### src/rtl/debug_dump_sequencer.sv
// Streams PC, register file and data memory out over a byte-wide UART handshake.
// Each word goes out MSB byte first; one dump is (1+NREGS+DM_WORDS) words.
module debug_dump_sequencer #(
  parameter int NBITS      = 32,
  parameter int NREGS      = 32,
  parameter int REG_ADDR_W = 5,
  parameter int DM_WORDS   = 16,
  parameter int DM_ADDR_W  = 5
) (
  input  logic                  clk,
  input  logic                  reset,
  input  logic                  start,
  input  logic [NBITS-1:0]      pc_value,
  input  logic [NBITS-1:0]      reg_data,
  input  logic [NBITS-1:0]      dm_data,
  input  logic                  tx_done,
  output logic [REG_ADDR_W-1:0] reg_addr,
  output logic [DM_ADDR_W-1:0]  dm_addr,
  output logic                  tx_start,
  output logic [7:0]            tx_data,
  output logic                  busy,
  output logic                  done
);

  localparam int LAST_IDX = NREGS + DM_WORDS;
  localparam int IDX_W    = $clog2(LAST_IDX + 1);
  localparam int NBYTES   = NBITS / 8;
  localparam int BCNT_W   = $clog2(NBYTES + 1);

  typedef enum logic [2:0] {IDLE, FETCH, CAPTURE, SEND, WAIT, NEXT, FINISH} state_t;

  state_t              state, state_nxt;
  logic [IDX_W-1:0]    idx;
  logic [IDX_W-1:0]    idx_inc;
  logic [BCNT_W-1:0]   byte_cnt;
  logic [BCNT_W-1:0]   byte_cnt_inc;
  logic [NBITS-1:0]    shift_reg;
  logic                is_last;

  assign idx_inc      = idx + IDX_W'(1);
  assign byte_cnt_inc = byte_cnt + BCNT_W'(1);
  assign is_last      = (idx == IDX_W'(LAST_IDX));
  assign tx_data      = shift_reg[NBITS-1 -: 8];

  always_ff @(posedge clk or negedge reset) begin
    if (!reset) state <= IDLE;
    else        state <= state_nxt;
  end

  always_comb begin
    state_nxt = state;
    tx_start  = 1'b0;
    busy      = 1'b0;
    done      = 1'b0;
    case (state)
      IDLE:    if (start) state_nxt = FETCH;
      FETCH:   begin busy = 1'b1; state_nxt = CAPTURE; end
      CAPTURE: begin busy = 1'b1; state_nxt = SEND; end
      SEND:    begin busy = 1'b1; tx_start = 1'b1; state_nxt = WAIT; end
      WAIT: begin
        busy = 1'b1;
        if (tx_done) state_nxt = (byte_cnt_inc < BCNT_W'(NBYTES)) ? SEND : NEXT;
      end
      NEXT:    begin busy = 1'b1; state_nxt = is_last ? FINISH : FETCH; end
      FINISH:  begin done = 1'b1; state_nxt = IDLE; end
      default: state_nxt = IDLE;
    endcase
  end

  // Addresses move on the NEXT->FETCH edge so read data is ready by the end of CAPTURE.
  always_ff @(posedge clk or negedge reset) begin
    if (!reset) begin
      idx       <= '0;
      byte_cnt  <= '0;
      shift_reg <= '0;
      reg_addr  <= '0;
      dm_addr   <= '0;
    end else begin
      case (state)
        CAPTURE: begin
          byte_cnt <= '0;
          if (idx == '0)                   shift_reg <= pc_value;
          else if (int'(idx) <= NREGS)     shift_reg <= reg_data;
          else                             shift_reg <= dm_data;
        end
        WAIT: begin
          if (tx_done) begin
            shift_reg <= shift_reg << 8;
            byte_cnt  <= byte_cnt_inc;
          end
        end
        NEXT: begin
          if (!is_last) begin
            idx <= idx_inc;
            if (int'(idx_inc) <= NREGS) reg_addr <= REG_ADDR_W'(int'(idx_inc) - 1);
            else                        dm_addr  <= DM_ADDR_W'(int'(idx_inc) - NREGS - 1);
          end
        end
        FINISH:  idx <= '0;
        default: ;
      endcase
    end
  end

endmodule

### config.mk
export PLATFORM = asap7
export DESIGN_NAME = debug_dump_sequencer
export DESIGN_NICKNAME = d
export VERILOG_FILES = /design/src/rtl/debug_dump_sequencer.sv
export SDC_FILE = /design/constraint.sdc
export NUM_CORES = 1
export LEC_CHECK = 0
export BUFFER_PORTS_ARGS = -buffer_cell BUFx2_ASAP7_75t_R
export CAP_MARGIN = 20
export CORE_ASPECT_RATIO = 2
export CORE_MARGIN = 1.2
export CORE_UTILIZATION = 38
export CORNER = TC
export CTS_CLUSTER_DIAMETER = 5
export CTS_CLUSTER_SIZE = 28
export DETAILED_ROUTE_END_ITERATION = 8
export PLACE_DENSITY = 0.59
export SETUP_SLACK_MARGIN = 10.0
export SYNTH_ARGS = -nofsm -noshare
export SYNTH_HDL_FRONTEND = slang
export SYNTH_SLANG_ARGS = --single-unit
### constraint.sdc
# times in ps, capacitances in fF
create_clock -name clk -period 523 [get_ports clk]
set_input_delay 52.3 -clock clk [delete_from_list [all_inputs] [get_ports clk]]
set_output_delay 52.3 -clock clk [all_outputs]
set_load 2 [all_outputs]
==> summary.txt, run 1 <==
Logic synthesis
  • Synth top cells by count: 68 x AO21x1, 54 x DFFASRHQNx1, 52 x INVx1
  • Synth warn: 1
  • Cell variety after synth: 30
  • Async set-reset flop share out of synthesis: 100.0%
  • Area contributors post-synth: DFFASRHQNx1 38%, AO21x1 11%, AO221x1 6.7%
  • Area share of and/or/nand/nor cells after synthesis: 19.18%
  • Adder-Cell Fraction of Synth Area: 0%
  • Mapped Area: 54.19 um^2
  • Synthesized area per cell: 0.1287 um^2
  • Synthesized flop and latch total: 54
  • Post-synth top area share: 37.77%
  • Xor-xnor portion of the synthesized cell area: 1.184%
  • Post-synthesis compound-gate area fraction: 30.54%
  • Post-synthesis instance total: 421
  • Primary FF master, synth: DFFASRHQNx1
  • Cell taking the most area after synthesis: DFFASRHQNx1
  • Seq/Total Area, Yosys: 37.77%
  • Largest family of logic cells by synthesized area: compound AO/OA/AOI/OAI gates
  • Count leader, synth: AO21x1

Timing
  • Worst slew pin tran: 237.9 ps
  • Fin crit period: 385.2 ps
  • Total negative setup slack: 0 ps
  • Hold Vio Cnt, Final: 0
  • Max Clk Rate: 2596 MHz
  • Endpoints failing setup: 0
  • RSZ-0062 raised after global routing: false
  • Max-slew violation count: 0
  • Relative slew slack: 25.67%
  • Part of the cycle the worst path needs: 73.65%
  • WHS: 25.64 ps
  • Clk_skew: 3.747 ps
  • Setup slack after layout: 137.8 ps

Critical path
  • Crit. path cell count: 4
  • Slowest-stage cell, CP: DFFASRHQNx1
  • WS Path Type: flip-flop to flip-flop
  • CP arrival: 428 ps
  • CP endpoint kind: flip-flop
  • Worst path bufs/invs: 0
  • Reg2reg start: idx[4]$_DFFE_PN0P_
  • CP Cell Sequence: AND5x2 > NAND2x2 > OA211x2 > AO221x1
  • R2R cell count: 4
  • Max FO, Critical Path: 36
  • Worst setup startpoint: idx[4]$_DFFE_PN0P_
  • Crit path launch type: flip-flop
  • CP delay by family, top: simple AND/OR/NAND/NOR gates
  • Req. time, crit path: 566 ps
  • Worst path max stage delay: 94 ps

CTS
  • Hold Buf Count CTS: 0
  • Root Buffer: BUFx4
  • Cts repair resizes: 0
  • Clk sink count: 54
  • Post-CTS Setup Inserts: 0
  • H-Tree Depth: 2
  • Maximum root-to-sink buffer count: 2
  • Clock Pin Slew Worst Setup and Hold Paths: 29 ps
  • Clk Latency, worst-skew pair: 59 ps
  • CTS Buf Count: 5
  • CTS tree: done

Place
  • Pre-CTS setup slack: 159.2 ps
  • RD Place Congestion: 0.5704
  • Post-DP HPWL: 1092 um
  • Port bufs: 120

Floorplan
  • Initial core utilization: 39.31%
  • Total die area: 209.2 um^2
  • Chip height: 19.29 um
  • Row Count: 61
  • Die Span X: 10.84 um
  • Ports: 121
  • Core area: 137.9 um^2

Detailed routing
  • Top sig layer: M5
  • M3 wire len: 768 um
  • WL M4: 93 um
  • Total number of vias: 4615
  • DRT M2 WL: 465 um
  • First drt pass iteration count: 4
  • Via density: 6.767
  • WL final: 1438 um
  • Post-route DRC: 0
  • Antenna-violating nets left: 0
  • Post-DR wirelength/cell: 2.109 um
  • Starting DRT DRC Count: 178

Worst hold path
  • Class of the worst hold path: primary input to asynchronous set/reset pin

Job
  • Max Cap Viol: 0

Final layout
  • Fill count: 828
  • Share of layout cells above drive strength 1: 33.57%
  • # diodes: 0
  • Area grow syn2layout: 23.00%
  • Total Nets Final: 659
  • Largest register FFs: 32

Global routing
  • Vias in the first global route: 4582
  • Largest net degree at the start of global routing: 55
  • GRT Residual Overflow: 0
  • First-pass GRT wire length: 2229 um
  • Gr usage total: 8.190%

Power
  • Power Dens Cells: 10510 nW/um^2
  • Leak Pwr: 46.05 nW
  • Peak VDD IR: 3458 uV

Run status
  • Outcome: finished clean
-- worst reg2reg max path: cells and delay by family (launching register included) --
family	cells	stage delay [ps]
and+or+nand+nor	2	188
DFF	1	94
AOI/OAI and AO/OA	2	87
-- power breakdown --
| group | switching, mW | leakage (nW) | internal, mW | total [mW] |
|---|---|---|---|---|
| logic | 0.237 | 36.0 | 0.181 | 0.418 |
| clock network | 0.0386 | 1.21 | 0.0337 | 0.0723 |
| registers | 0.0268 | 8.84 | 0.184 | 0.210 |
-- final cells by class --
class                           count  area [um^2]  share of cell area (%)
Multi-Input combinational cell    264        27.59                   41.38
Inverter                           52        2.274                   3.412
Tap cell                          122        3.558                   5.337
Timing Repair Buffer              128        9.448                   14.17
Clock buffer                        8       0.9623                   1.444
Tie cell                           54        2.362                   3.543
Sequential cell                    54        20.47                   30.71
-- final timing paths --
kind / slack [ps] / endpoint
setup / recovery: 138 / shift_reg[9]$_DFFE_PN0P_
hold / removal: 26 / dm_addr[1]$_DFFE_PN0P_
setup reg to reg: 138 / shift_reg[9]$_DFFE_PN0P_
hold reg to reg: 56 / dm_addr[1]$_DFFE_PN0P_
max in group asynchronous: 446 / shift_reg[27]$_DFFE_PN0P_
min in group clk: 30 / shift_reg[3]$_DFFE_PN0P_
-- placed cells by master, fill, tap and decap left out, types with 8 or more instances in the layout --
master / count
TIEHIx1: 54
BUFx3: 8
AO21x1: 68
OA211x2: 26
AND5x1: 23
INVx1: 52
AOI21x1: 11
OA21x2: 10
AO32x1: 8
AND3x1: 20
OR3x1: 38
AND2x2: 8
AO221x1: 25
BUFx2: 121
DFFASRHQNx1: 54
-- stage by stage --
stage / std cells / utilization (%) / total power [mW] / instance area (um^2)
3_3_place_gp: 674 / 47.66 / 0.6283 / 65.70
2_1_floorplan: 474 / - / 0.5943 / 56.51
5_1_grt: 682 / 48.36 / 0.7309 / 66.66
4_1_cts: 682 / 48.36 / 0.7031 / 66.66
3_5_place_dp: 674 / 47.66 / 0.6337 / 65.70
6_report: 682 / 48.36 / 0.7006 / 66.66
-- cell families after synthesis --
group           count (synthesis)
other cells                     1
xor+xnor                        4
buf+inv                       102
flops                          54
compound gates                153
simple gates                  107
-- metal layers --
metal / global-route usage [%] / vias up
M6: 0 / 0
M2: 14.72 / 2505
M5: 4.182 / 0
M7: 0 / -
M1: - / 1772
M4: 1.952 / 73
M3: 18.81 / 265
(Power assumes the default switching activity.)
==> run 2, diff against run 1 <==
--- a/config.mk
+++ b/config.mk
@@ -5,6 +5,7 @@
 export SDC_FILE = /design/constraint.sdc
 export NUM_CORES = 1
 export LEC_CHECK = 0
+export ABC_AREA = 1
 export BUFFER_PORTS_ARGS = -buffer_cell BUFx2_ASAP7_75t_R
 export CAP_MARGIN = 20
 export CORE_ASPECT_RATIO = 2
@@ -14,7 +15,7 @@
 export CTS_CLUSTER_DIAMETER = 5
 export CTS_CLUSTER_SIZE = 28
 export DETAILED_ROUTE_END_ITERATION = 8
-export PLACE_DENSITY = 0.59
+export PLACE_DENSITY = 0.6
 export SETUP_SLACK_MARGIN = 10.0
 export SYNTH_ARGS = -nofsm -noshare
 export SYNTH_HDL_FRONTEND = slang
==> constraint.sdc (replaced) <==
# times in ps, capacitances in fF
create_clock -name clk -period 320 [get_ports clk]
set_input_delay 32 -clock clk [delete_from_list [all_inputs] [get_ports clk]]
set_output_delay 32 -clock clk [all_outputs]
set_load 2 [all_outputs]
==> run 2 against run 1 <==
  * Register-to-register slack got worse by 120 ps
  * Clock-buffer cell count did not move
  * Sequential share of layout area fell by 4.4 points
  * Total power rose by 89%
  * Fmax is 30% higher
  * Clock skew is 0.70 ps higher
  * Setup slack worse by 120 ps
  * Sequential power rose by 65%
  * Die area up 14%
  * Non-clock buffer count is 32 higher
==> summary.txt, run 2 <==
Timing
  • Fin crit period: 297.5 ps
  • RSZ-0062 raised after global routing: false
  • Max Clk Rate: 3362 MHz
  • Total negative setup slack: 0 ps
  • Worst slew pin tran: 143.5 ps
  • Hold Vio Cnt, Final: 0
  • Endpoints failing setup: 0
  • Relative slew slack: 55.16%
  • Max-slew violation count: 0
  • Part of the cycle the worst path needs: 92.95%
  • Clk_skew: 4.450 ps

Logic synthesis
  • Synth top cells by count: 94 x INVx1, 71 x OAI21x1, 63 x AOI21x1
  • Area contributors post-synth: DFFASRHQNx1 32%, OAI21x1 13%, AOI21x1 12%
  • Seq/Total Area, Yosys: 32.44%
  • Async set-reset flop share out of synthesis: 100.0%
  • Synth warn: 1
  • Synthesized flop and latch total: 54
  • Cell variety after synth: 35
  • Synthesized area per cell: 0.1298 um^2
  • Mapped Area: 63.10 um^2
  • Post-synthesis instance total: 486
  • Count leader, synth: INVx1
  • Post-synth top area share: 32.44%
  • Primary FF master, synth: DFFASRHQNx1
  • Cell taking the most area after synthesis: DFFASRHQNx1

Floorplan
  • Chip height: 20.62 um
  • Total die area: 237.4 um^2
  • Core area: 160.7 um^2
  • Row Count: 66
  • Initial core utilization: 39.27%
  • Die Span X: 11.51 um
  • Ports: 121

CTS
  • Clk sink count: 54
  • Cts repair resizes: 0
  • CTS tree: done
  • CTS Buf Count: 5
  • Clk Latency, worst-skew pair: 60 ps
  • Root Buffer: BUFx4
  • Clock Pin Slew Worst Setup and Hold Paths: 31 ps
  • Maximum root-to-sink buffer count: 2
  • H-Tree Depth: 2

Power
  • Combinational Power Share: 64.4%
  • Leak Pwr: 58.33 nW
  • P_sw: 0.5906 mW
  • Int Power: 0.7346 mW
  • Peak VDD IR: 5357 uV
  • Sequential Power Share: 26.2%
  • Sw Share: 44.57%
  • Clock group share of total power: 9.3%
  • Power Dens Cells: 17010 nW/um^2

Critical path
  • Slowest-stage cell, CP: DFFASRHQNx1
  • Max FO, Critical Path: 14
  • CP endpoint kind: flip-flop
  • CP Cell Sequence: NAND2x2 > NOR2x2 > NAND2x1 > NOR2x2 > BUFx3 > AOI21x1 > OAI21x1 > AOI21x1
  • Req. time, crit path: 362 ps
  • Worst path max stage delay: 86 ps
  • Crit path launch type: flip-flop
  • CP arrival: 339 ps
  • WS Path Type: flip-flop to flip-flop

Global routing
  • First-pass GRT wire length: 2393 um
  • GRT Residual Overflow: 0
  • Largest net degree at the start of global routing: 31
  • Gr usage total: 7.753%
  • Vias in the first global route: 4843

Place
  • Port bufs: 120
  • Post-DP HPWL: 1212 um
  • Dpl cells: 770
  • RD Place Congestion: 0.5463

Worst hold path
  • Class of the worst hold path: primary input to flip-flop

Detailed routing
  • Total number of vias: 4714
  • Post-DR wirelength/cell: 1.874 um
  • Starting DRT DRC Count: 81
  • Post-route DRC: 0
  • Antenna-violating nets left: 0
  • First drt pass iteration count: 3
  • WL final: 1501 um
  • Via density: 5.885

Final layout
  • # diodes: 0
  • Fill count: 900
  • Largest register FFs: 32
  • Commonest cells after routing, fill and taps aside: 131 x BUFx2, 94 x INVx1, 71 x OAI21x1, 63 x AOI21x1
  • Area grow syn2layout: 23.45%
  • Share of layout cells above drive strength 1: 38.86%
  • Total Nets Final: 768
  • Post-Layout Cell Count: 801
  • Commonest non-fill, non-tap cell in the layout: BUFx2

Job
  • Max Cap Viol: 0

Run status
  • Outcome: finished clean
run 2: cell types whose count changed after synthesis, moves of 25 or more:
cell / before / now
AO21x1: 68 / 11
AO221x1: 25 / 0
AOI21x1: 11 / 63
BUFx2: 42 / 12
INVx1: 52 / 94
OAI21x1: 2 / 71
OR3x1: 38 / 9
run 2: final timing paths:
| path | startpoint | end | slack (ps) | depth (start not counted) |
|---|---|---|---|---|
| min | pc_value[5] | shift_reg[5]$_DFFE_PN0P_ | 1 | 4 |
| min in group asynchronous | reset | dm_addr[0]$_DFFE_PN0P_ | 4 | 2 |
| min reg2reg | dm_addr[4]$_DFFE_PN0P_ | dm_addr[4]$_DFFE_PN0P_ | 57 | 1 |
| max | idx[3]$_DFFE_PN0P_ | shift_reg[14]$_DFFE_PN0P_ | 23 | 8 |
| max in group asynchronous | reset | state[2]$_DFFE_PN0P_ | 218 | 3 |
| max reg2reg | idx[3]$_DFFE_PN0P_ | shift_reg[14]$_DFFE_PN0P_ | 23 | 8 |
run 2: metal layers:
layer  vias to the layer above  track usage, %  wire [um]
M1                        1848               -          -
M2                        2551           13.70        466
M5                           2           3.698        107
M6                           0               0          0
M7                           -               0          0
M4                          95           1.710         76
M3                         218           18.13        850
run 2: through the flow:
| stage | setup slack, ps | area [um^2] | total power [mW] | util (%) | hold slack [ps] |
|---|---|---|---|---|---|
| CTS | 14.66 | 76.94 | 1.308 | 47.88 | 0.02828 |
| detailed placement | 18.06 | 74.84 | 1.177 | 46.57 | 58.33 |
| global route | 11.21 | 77.90 | 1.386 | 48.48 | 0.8135 |
| global placement | 19.86 | 74.84 | 1.169 | 46.57 | 58.01 |
| floorplan | 49.62 | 65.42 | 1.120 | - | 10.84 |
| finish | 22.55 | 77.90 | 1.325 | 48.48 | 1.202 |
run 2: cell type report:
class	count	area (um^2)	share of cell area, %
inverter	98	4.534	5.821
timing repair buffer	160	12.44	15.96
tie	54	2.362	3.032
sequential	54	20.47	26.28
clock buffer	8	1.035	1.329
multi-input combinational	295	33.21	42.64
tap	132	3.849	4.941
run 2: power groups by stage:
stage | clock network [mW] | logic (mW) | registers, mW
2_1_floorplan | 0 | 0.771 | 0.349
3_3_place_gp | 0 | 0.799 | 0.369
3_5_place_dp | 0 | 0.807 | 0.370
4_1_cts | 0.126 | 0.821 | 0.362
5_1_grt | 0.131 | 0.902 | 0.353
6_report | 0.124 | 0.854 | 0.347
run 2: worst max-delay path: cells and delay by family (launching register included):
family / cells / cell delay (ps)
AND/OR/NAND/NOR: 4 / 96
flip-flops: 1 / 86
AO/OA/AOI/OAI: 3 / 55
buffers and inverters: 1 / 37
run 2: cell families (layout without fill, tap and decap cells):
| family | count (synthesis) | in the layout | synth area share [%] |
|---|---|---|---|
| buffers and inverters | 136 | 266 | 14.86 |
| and+or+nand+nor | 119 | 119 | 20.82 |
| AOI/OAI and AO/OA | 175 | 175 | 31.56 |
| DFF | 54 | 54 | 32.44 |
| xor gates and xnor gates | 1 | 1 | 0.2542 |
| other | 1 | 54 | 0.06932 |
run 2: timing repair:
action | in CTS | in global routing
setup endpoints to repair | 1 | 25
hold buffers | 11 | 0
hold endpoints to repair | 38 | 0
pin swaps | 0 | 1
setup buffers | 3 | 9
==> run 3, diff against run 2 <==
--- a/config.mk
+++ b/config.mk
@@ -5,17 +5,17 @@
 export SDC_FILE = /design/constraint.sdc
 export NUM_CORES = 1
 export LEC_CHECK = 0
-export ABC_AREA = 1
 export BUFFER_PORTS_ARGS = -buffer_cell BUFx2_ASAP7_75t_R
 export CAP_MARGIN = 20
 export CORE_ASPECT_RATIO = 2
 export CORE_MARGIN = 1.2
 export CORE_UTILIZATION = 38
 export CORNER = TC
+export CTS_BUF_LIST = BUFx4_ASAP7_75t_R BUFx8_ASAP7_75t_R
 export CTS_CLUSTER_DIAMETER = 5
 export CTS_CLUSTER_SIZE = 28
 export DETAILED_ROUTE_END_ITERATION = 8
-export PLACE_DENSITY = 0.6
+export PLACE_DENSITY = 0.62
 export SETUP_SLACK_MARGIN = 10.0
 export SYNTH_ARGS = -nofsm -noshare
 export SYNTH_HDL_FRONTEND = slang
==> run 3 against run 2 <==
  * Global-route usage grew 0.43 points
  * Register-to-register slack is essentially flat
  * Routed wire length shrank 4.0%
  * Cell area shrank 13%
  * Fmax shrank 0.13%
  * Final cell count shrank 13%
  * Hold slack gained 8.6 ps
  * Clock power shrank 14%
  * First-iteration DRC count grew 120%
  * Sequential power shrank 3%
  * Sequential share of layout area grew 3.8 points
  * Setup slack lost 0.38 ps
  * Critical endpoint is now shift_reg[8]$_DFFE_PN0P_
==> summary.txt, run 3 (synthesis results as in run 1) <==
Final layout
  • Share of layout cells above drive strength 1: 35.19%
  • Footprint of the multi-input gates: 27.59 um^2
  • Final core occ: 49.33%
  • Fill count: 827
  • Total Nets Final: 673
  • Seq. cell area: 20.47 um^2
  • Area grow syn2layout: 25.48%
  • Commonest non-fill, non-tap cell in the layout: BUFx2
  • Commonest cells after routing, fill and taps aside: 120 x BUFx2, 68 x AO21x1, 54 x DFFASRHQNx1, 54 x TIEHIx1, 52 x INVx1
  • # diodes: 0
  • Largest register FFs: 32

Critical path
  • Max FO, Critical Path: 32
  • R2R cell count: 4
  • Reg-to-reg endpoint: shift_reg[8]$_DFFE_PN0P_
  • Worst setup startpoint: idx[3]$_DFFE_PN0P_
  • CP endpoint kind: flip-flop
  • WS Path Type: flip-flop to flip-flop
  • R2r setup slk: 22 ps
  • CP arrival: 340 ps
  • Reg2reg start: idx[3]$_DFFE_PN0P_
  • Crit path launch type: flip-flop
  • Req. time, crit path: 362 ps

Power
  • Power Dens Cells: 17430 nW/um^2
  • Leak Pwr: 48.33 nW
  • Peak VDD IR: 4053 uV

CTS
  • Maximum root-to-sink buffer count: 2
  • Clk Latency, worst-skew pair: 59 ps
  • Hold Buf Count CTS: 0
  • Clock Pin Slew Worst Setup and Hold Paths: 29 ps
  • Cts repair resizes: 0
  • H-Tree Depth: 2
  • CTS tree: done
  • Clk sink count: 54
  • Root Buffer: BUFx4
  • CTS Buf Count: 5

Place
  • Port bufs: 120
  • RD Place Congestion: 0.5638
  • Post-DP HPWL: 1118 um

Timing
  • Relative slew slack: 22.62%
  • RSZ-0062 raised after global routing: false
  • Fin crit period: 297.8 ps
  • Total negative setup slack: 0 ps
  • Clk_skew: 4.059 ps
  • Worst slew pin tran: 247.6 ps
  • Max-slew violation count: 0
  • Endpoints failing setup: 0
  • Hold Vio Cnt, Final: 0
  • Part of the cycle the worst path needs: 93.07%
  • Max Clk Rate: 3358 MHz

Detailed routing
  • Total number of vias: 4651
  • Starting DRT DRC Count: 180
  • Post-route DRC: 0
  • Antenna-violating nets left: 0
  • Post-DR wirelength/cell: 2.070 um
  • First drt pass iteration count: 4
  • WL final: 1441 um
  • Via density: 6.682

Global routing
  • Vias in the first global route: 4645
  • Gr usage total: 8.188%
  • GR peak layer: M3
  • First-pass GRT wire length: 2234 um
  • GRT M4 Usage: 1.952%
  • Largest net degree at the start of global routing: 55
  • M2 Usage GRT: 14.51%
  • GRT Residual Overflow: 0
  • M3 Resource Use GR: 19.05%

Worst hold path
  • Hold endpoint: shift_reg[7]$_DFFE_PN0P_
  • HP Start: dm_data[7]
  • Hold Path Depth: 3
  • Class of the worst hold path: primary input to flip-flop

Floorplan
  • Row Count: 61
  • Chip height: 19.29 um
  • Initial core utilization: 39.31%
  • Ports: 121
  • Die Span X: 10.84 um
  • Core area: 137.9 um^2
  • Total die area: 209.2 um^2

Job
  • Max Cap Viol: 0

Run status
  • Outcome: finished clean
-- run 3: cell type report --
type | instances | area share [%]
Multi-Input combinational cell | 264 | 40.57
Sequential cell | 54 | 30.10
Timing Repair Buffer | 142 | 16.04
Tap cell | 122 | 5.232
Tie cell | 54 | 3.473
Inverter | 52 | 3.345
Clock buffer | 7 | 1.158
Clock inverter | 1 | 0.08576
-- run 3: through the flow --
step	hold WS [ps]	std cells	power [mW]	area (um^2)	setup WS, ps
3_3_place_gp	58.01	687	1.073	67.07	32.15
6_report	9.771	696	1.185	68.00	22.17
3_5_place_dp	58.45	687	1.081	67.07	27.33
2_1_floorplan	10.84	474	0.9713	56.51	60.86
5_1_grt	5.939	696	1.234	68.00	10.31
4_1_cts	8.614	696	1.186	68.00	23.25
-- run 3: how the worst max path moves through the flow --
stage | endpoint | slack [ps] | cells after the start
detailed placement | shift_reg[9]$_DFFE_PN0P_ | 27 | 4
global placement | shift_reg[8]$_DFFE_PN0P_ | 32 | 4
global route | shift_reg[8]$_DFFE_PN0P_ | 10 | 4
floorplan | reg_addr[0]$_DFFE_PN0P_ | 61 | 5
finish | shift_reg[8]$_DFFE_PN0P_ | 22 | 4
CTS | shift_reg[8]$_DFFE_PN0P_ | 23 | 4
-- run 3: power by group --
part / internal, mW / leakage, nW / switching [mW]
clock network: 0.0453 / 1.01 / 0.0614
logic: 0.334 / 38.5 / 0.408
registers: 0.300 / 8.84 / 0.0362
total: 0.680 / 48.3 / 0.505
-- run 3: what timing repair did --
| action | CTS | global route |
|---|---|---|
| endpoints found under the hold margin | 0 | 0 |
| setup endpoints to repair | 2 | 0 |
| setup buffers | 1 | 0 |
-- run 3: worst max-delay path, stage by stage, from the launching register on --
cell and delay [ps]:
DFFASRHQNx1 83, AND5x2 57, NAND2x2 61, OA211x2 46, AO221x1 25
-- run 3: metal layers --
layer  routed length [um]  up-vias
M5                    111        0
M2                    449     2480
M7                      0        -
M3                    778      292
M1                      -     1800
M6                      0        0
M4                    102       79
